<file path="config.mk">
export PLATFORM = asap7
export DESIGN_NAME = dcache_responder
export DESIGN_NICKNAME = d
export VERILOG_FILES = /design/src/rtl/dcache_responder.sv
export SDC_FILE = /design/constraint.sdc
export NUM_CORES = 1
export LEC_CHECK = 0
export BUFFER_PORTS_ARGS = -buffer_cell BUFx2_ASAP7_75t_R
export CORE_MARGIN = 1
export CORE_UTILIZATION = 30
export CORNER = WC
export CTS_CLUSTER_SIZE = 28
export DETAILED_ROUTE_END_ITERATION = 8
export PLACE_DENSITY = 0.47
export RECOVER_POWER = 25
export SYNTH_ARGS = -nofsm -noshare
export SYNTH_HDL_FRONTEND = slang
export SYNTH_SLANG_ARGS = --single-unit
</file>
<file path="constraint.sdc">
# times in ps, capacitances in fF
create_clock -name clk_i -period 1639 [get_ports clk_i]
set_input_delay 327.8 -clock clk_i [delete_from_list [all_inputs] [get_ports clk_i]]
set_output_delay 327.8 -clock clk_i [all_outputs]
set_load 5 [all_outputs]
</file>
<file path="src/rtl/dcache_responder.sv">
// Direct-mapped, write-through, no-write-allocate data cache with one-word lines.
// Serves CPU memory-stage loads/stores and issues word transactions to backing memory.
module dcache_responder #(
  parameter int unsigned DATA_WIDTH = 32,
  parameter int unsigned ADDR_WIDTH = 32,
  parameter int unsigned INDEX_BITS = 4
) (
  input  logic                  clk_i,
  input  logic                  rst_i,
  input  logic                  req_i,
  input  logic                  we_i,
  input  logic [ADDR_WIDTH-1:0] addr_i,
  input  logic [DATA_WIDTH-1:0] wdata_i,
  output logic [DATA_WIDTH-1:0] rdata_o,
  output logic                  stall_o,
  output logic                  mem_req_o,
  output logic                  mem_we_o,
  output logic [ADDR_WIDTH-1:0] mem_addr_o,
  output logic [DATA_WIDTH-1:0] mem_wdata_o,
  input  logic [DATA_WIDTH-1:0] mem_rdata_i,
  input  logic                  mem_ack_i,
  output logic [31:0]           hit_cnt_o,
  output logic [31:0]           miss_cnt_o
);

  localparam int unsigned Lines   = 1 << INDEX_BITS;
  localparam int unsigned TagBits = ADDR_WIDTH - INDEX_BITS - 2;
  localparam int unsigned WBits   = ADDR_WIDTH - 2;

  typedef enum logic [1:0] {StIdle, StRdMiss, StWrThru, StResp} state_e;

  state_e                  r_state;
  state_e                  w_state_d;
  logic [Lines-1:0]        r_valid;
  logic [TagBits-1:0]      r_tag  [Lines];
  logic [DATA_WIDTH-1:0]   r_data [Lines];
  logic [WBits-1:0]        r_waddr;
  logic [DATA_WIDTH-1:0]   r_wdata;
  logic [DATA_WIDTH-1:0]   r_resp;
  logic [31:0]             r_hit_cnt;
  logic [31:0]             r_miss_cnt;

  logic [INDEX_BITS-1:0]   w_idx;
  logic [TagBits-1:0]      w_tag;
  logic                    w_hit;
  logic [INDEX_BITS-1:0]   w_l_idx;
  logic [TagBits-1:0]      w_l_tag;
  logic                    w_l_hit;
  logic                    w_idle_req;
  logic                    w_load_hit;
  logic                    w_load_miss;
  logic [1:0]              w_unused_byte_off;

  assign w_unused_byte_off = addr_i[1:0];

  assign w_idx   = addr_i[INDEX_BITS+1:2];
  assign w_tag   = addr_i[ADDR_WIDTH-1:INDEX_BITS+2];
  assign w_hit   = r_valid[w_idx] && (r_tag[w_idx] == w_tag);
  assign w_l_idx = r_waddr[INDEX_BITS-1:0];
  assign w_l_tag = r_waddr[WBits-1:INDEX_BITS];
  assign w_l_hit = r_valid[w_l_idx] && (r_tag[w_l_idx] == w_l_tag);

  assign w_idle_req  = (r_state == StIdle) && req_i;
  assign w_load_hit  = w_idle_req && !we_i && w_hit;
  assign w_load_miss = w_idle_req && !we_i && !w_hit;

  assign hit_cnt_o  = r_hit_cnt;
  assign miss_cnt_o = r_miss_cnt;

  always_comb begin
    w_state_d   = r_state;
    stall_o     = 1'b0;
    mem_req_o   = 1'b0;
    mem_we_o    = 1'b0;
    mem_addr_o  = '0;
    mem_wdata_o = '0;
    rdata_o     = '0;
    unique case (r_state)
      StIdle: begin
        if (req_i) begin
          if (we_i) begin
            stall_o   = 1'b1;
            w_state_d = StWrThru;
          end else if (w_hit) begin
            rdata_o = r_data[w_idx];
          end else begin
            stall_o   = 1'b1;
            w_state_d = StRdMiss;
          end
        end
      end
      StRdMiss: begin
        stall_o    = 1'b1;
        mem_req_o  = 1'b1;
        mem_addr_o = {r_waddr, 2'b00};
        if (mem_ack_i) w_state_d = StResp;
      end
      StWrThru: begin
        stall_o     = 1'b1;
        mem_req_o   = 1'b1;
        mem_we_o    = 1'b1;
        mem_addr_o  = {r_waddr, 2'b00};
        mem_wdata_o = r_wdata;
        if (mem_ack_i) w_state_d = StResp;
      end
      StResp: begin
        rdata_o   = r_resp;
        w_state_d = StIdle;
      end
      default: w_state_d = StIdle;
    endcase
  end

  always_ff @(posedge clk_i or negedge rst_i) begin
    if (!rst_i) begin
      r_state    <= StIdle;
      r_valid    <= '0;
      r_waddr    <= '0;
      r_wdata    <= '0;
      r_resp     <= '0;
      r_hit_cnt  <= '0;
      r_miss_cnt <= '0;
    end else begin
      r_state <= w_state_d;
      // Response register is cleared on entry so stores answer with zero.
      if (w_idle_req && (we_i || !w_hit)) begin
        r_waddr <= addr_i[ADDR_WIDTH-1:2];
        r_wdata <= wdata_i;
        r_resp  <= '0;
      end
      if ((r_state == StRdMiss) && mem_ack_i) begin
        r_valid[w_l_idx] <= 1'b1;
        r_resp           <= mem_rdata_i;
      end
      if (w_load_hit && (r_hit_cnt != 32'hFFFF_FFFF)) r_hit_cnt <= r_hit_cnt + 32'd1;
      if (w_load_miss && (r_miss_cnt != 32'hFFFF_FFFF)) r_miss_cnt <= r_miss_cnt + 32'd1;
    end
  end

  // Tag/data need no reset: the valid bits gate every use.
  always_ff @(posedge clk_i) begin
    if ((r_state == StRdMiss) && mem_ack_i) begin
      r_tag[w_l_idx]  <= w_l_tag;
      r_data[w_l_idx] <= mem_rdata_i;
    end else if ((r_state == StWrThru) && mem_ack_i && w_l_hit) begin
      r_data[w_l_idx] <= r_wdata;
    end
  end

endmodule
</file>
==> results.md <==
* Pin count of the biggest net entering global routing at 80
* R2R Path End: r_data[13][16]
* Fin crit period at roughly 1500 ps
* Final hold slack at 82.7 ps
* Layout net count at 7047
* GRT Total Usage at roughly a tenth
* M2 wire length at around 11000 um
* Vias in the first global route at 53000
* Die width at 55.5 um
* Setup TNS at 0 ps
* Die ar. at 0.00308 sq mm
* Worst hold path endpoint: r_valid[8]
* Clock latency on the worst-skew pair at 140 ps
* Total iterations of the first detailed-routing run at 4
* YS warnings at 1
* PD cells at 3600 mW/mm^2
* Tcrit/Tclk final at around 94%
* Sequential-to-total area share from yosys stat at between 30% and 40%
* Post-CTS Resized at 0
* Flop2flop setup slack at around 310 ps
* Yosys reg bits at approximately 1100
* Hold Path Cell Cnt at 1
* Congestion Overflow GR at 0
* Final RePlAce weighted congestion at 0.563
* FMAX at approximately 650 MHz
* Post-synthesis cell type count at 45
* Synth area leaders: DFFHQNx1, NAND2x1, OA21x2
* Starting Density at a little over 30%
* CTS sink count at 1104
* Max layer used: M5
* Worst VDD drop at around 1.9 mV
* Worst Path Required at 1311 ps
* WL per Instance at 3.40 um
* HP Start: r_valid[8]
* Min-delay worst type: register to register
* Max cap viols at 0
* Wirelength, routed at around 26000 um
* P&R area growth vs syn at 6.26%
* Final Hold Viols at 0
* Post-layout util at between 30% and 40%
* Area share of the largest cell type after synthesis at 31.5%
* Port Buf Inserts at 259
* Post-route insts no fill at 7600
* Top Ports at 264
* Worst EP arrival at about 1200 ps
* Total number of vias at between 60000 and 70000
* Worst Path Max Fanout at 32
* Post-synth ARST share at 15.9%
* Rel. slew slack at -87.1%
* Hpwl dp at 16000 um
* Critical Path Start Type: input port
* CP startpoint: addr_i[4]
* Final slew viol count at 293
* H-tree Lvls at 3
* Clock slew seen by the registers of the worst setup and hold paths at 20 ps
* First-pass GRT wire length at 35800 um
* Critical R2R Launch: r_waddr[1]
* Status: complete, but fails checks
* Most frequent cells in the layout: NAND2x1, OA21x2, DFFHQNx1
* Routed vias/inst at a little over 8
* Final setup violating endpoints at 0
* Core ar. at 0.00284 sq mm
* Row Count at 197
* M4 wire len at about 1800 um
* Slew @ Worst Pin at approximately 600 ps
* M3 wire length at roughly 12000 um
* Synth Cell Area at 858 sq um
* Failing checks: max-slew violations
* CTS Root Buffer Type: BUFx16f
* Routed Antenna Nets at 0
* Share of cells above drive strength 1 at 35.0%
* Clock Skew at 16.4 ps
* Post-placement cell count at 7464
* P_leak at slightly above 10 uW
* Post-CTS Hold Fix Bufs at 0
* # DRC at 0
* RSZ-0062 raised after global routing: no
* Die height at 55.5 um
* CP Class: input port to output pin
* Postcts setup bufs at 0
* Primary FF master, synth: DFFHQNx1
* CTS tree: built
* Commonest non-fill, non-tap cell in the layout: NAND2x1
* Cells after Synth at 6900
* Syn_area_per_cell at ~0.12 sq um
* Crit. End Element: output pin
* ANT cells at 0
* CTS buffer count at 73
* DRT iter0 DRCs at 1335
* Synth area leader: DFFHQNx1
* R2R depth at 12
* Maximum buffer depth of the clock tree at 3
registers in the layout, indices dropped and copies added (netlist names):
signal and count:
r_resp 32, r_tag 416, miss_cnt_o 32, hit_cnt_o 32, r_state 2, r_data 512, r_valid 16, r_waddr 30
r_wdata 32
cells by family after synthesis:
group                  count (synthesis)  share of synthesized area (%)
AO/OA/AOI/OAI                       2058                           26.1
XOR/XNOR                              60                           1.14
buffers and inverters               1274                           8.67
flip-flops                          1104                           39.3
other                                  2                         0.0102
AND/OR/NAND/NOR                     2402                           24.8
critical path, stage by stage:
cell and delay, ps:
BUFx8 49, INVx4 47, AND2x2 103, OA211x2 98, OR4x1 63, XNOR2x2 51
AO32x1 47, AND4x1 47, AND5x1 71, BUFx6f 51, BUFx2 61, OA21x2 46
AO21x1 29, AND2x2 31, BUFx2 42
cells in the mapped netlist (7+ instances only):
| master | number |
|---|---|
| AO32x1 | 19 |
| OR2x2 | 48 |
| AND2x2 | 200 |
| NAND2x1 | 1548 |
| XNOR2x2 | 43 |
| XNOR2x1 | 11 |
| OR4x1 | 37 |
| DFFHQNx1 | 928 |
| BUFx3 | 19 |
| DFFASRHQNx1 | 176 |
| OA22x2 | 7 |
| AO221x1 | 20 |
| AND3x1 | 132 |
| NAND3x1 | 8 |
| OR3x1 | 276 |
| OA211x2 | 588 |
| OAI21x1 | 112 |
| OA33x2 | 12 |
| AOI21x1 | 122 |
| AOI22x1 | 10 |
| INVx1 | 649 |
| AND5x1 | 10 |
| AO21x1 | 197 |
| AND4x1 | 21 |
| OA21x2 | 943 |
| NOR2x1 | 103 |
| BUFx2 | 604 |
metal layers:
metal	track usage, %	up-vias
M7	0	-
M6	0	0
M5	1.57	0
M4	1.81	437
M3	19.6	3092
M2	23.9	36800
M1	-	22800
how the worst max path moves through the flow:
stage,end,cells after the start
6_report,rdata_o[24],15
5_1_grt,rdata_o[24],15
4_1_cts,rdata_o[24],16
3_5_place_dp,rdata_o[24],15
3_3_place_gp,rdata_o[24],15
2_1_floorplan,rdata_o[20],16
cell type report:
| cell class | instances | area [sq um] |
|---|---|---|
| Tap cell | 593 | 17.3 |
| Clock inverter | 21 | 3.02 |
| Inverter | 649 | 28.6 |
| Sequential cell | 1104 | 337 |
| Timing Repair Buffer | 420 | 34.1 |
| Fill cell | 13400 | 1930 |
| Multi-Input combinational cell | 4520 | 446 |
| Tie cell | 178 | 7.79 |
| Clock buffer | 115 | 37.1 |
where the power goes:
group	switching [uW]	internal, uW
sequential	206	1110
combinational	637	667
clock	250	400
total	1090	2180
stage by stage:
step	cell area, sq um	setup WS [ps]	power [uW]
after floorplan	866	269	2440
after global placement	872	111	2640
after detailed placement	872	109	2640
after CTS	912	105	3290
after global routing	912	76.3	3390
final	912	101	3280
(Power assumes the default switching activity.)
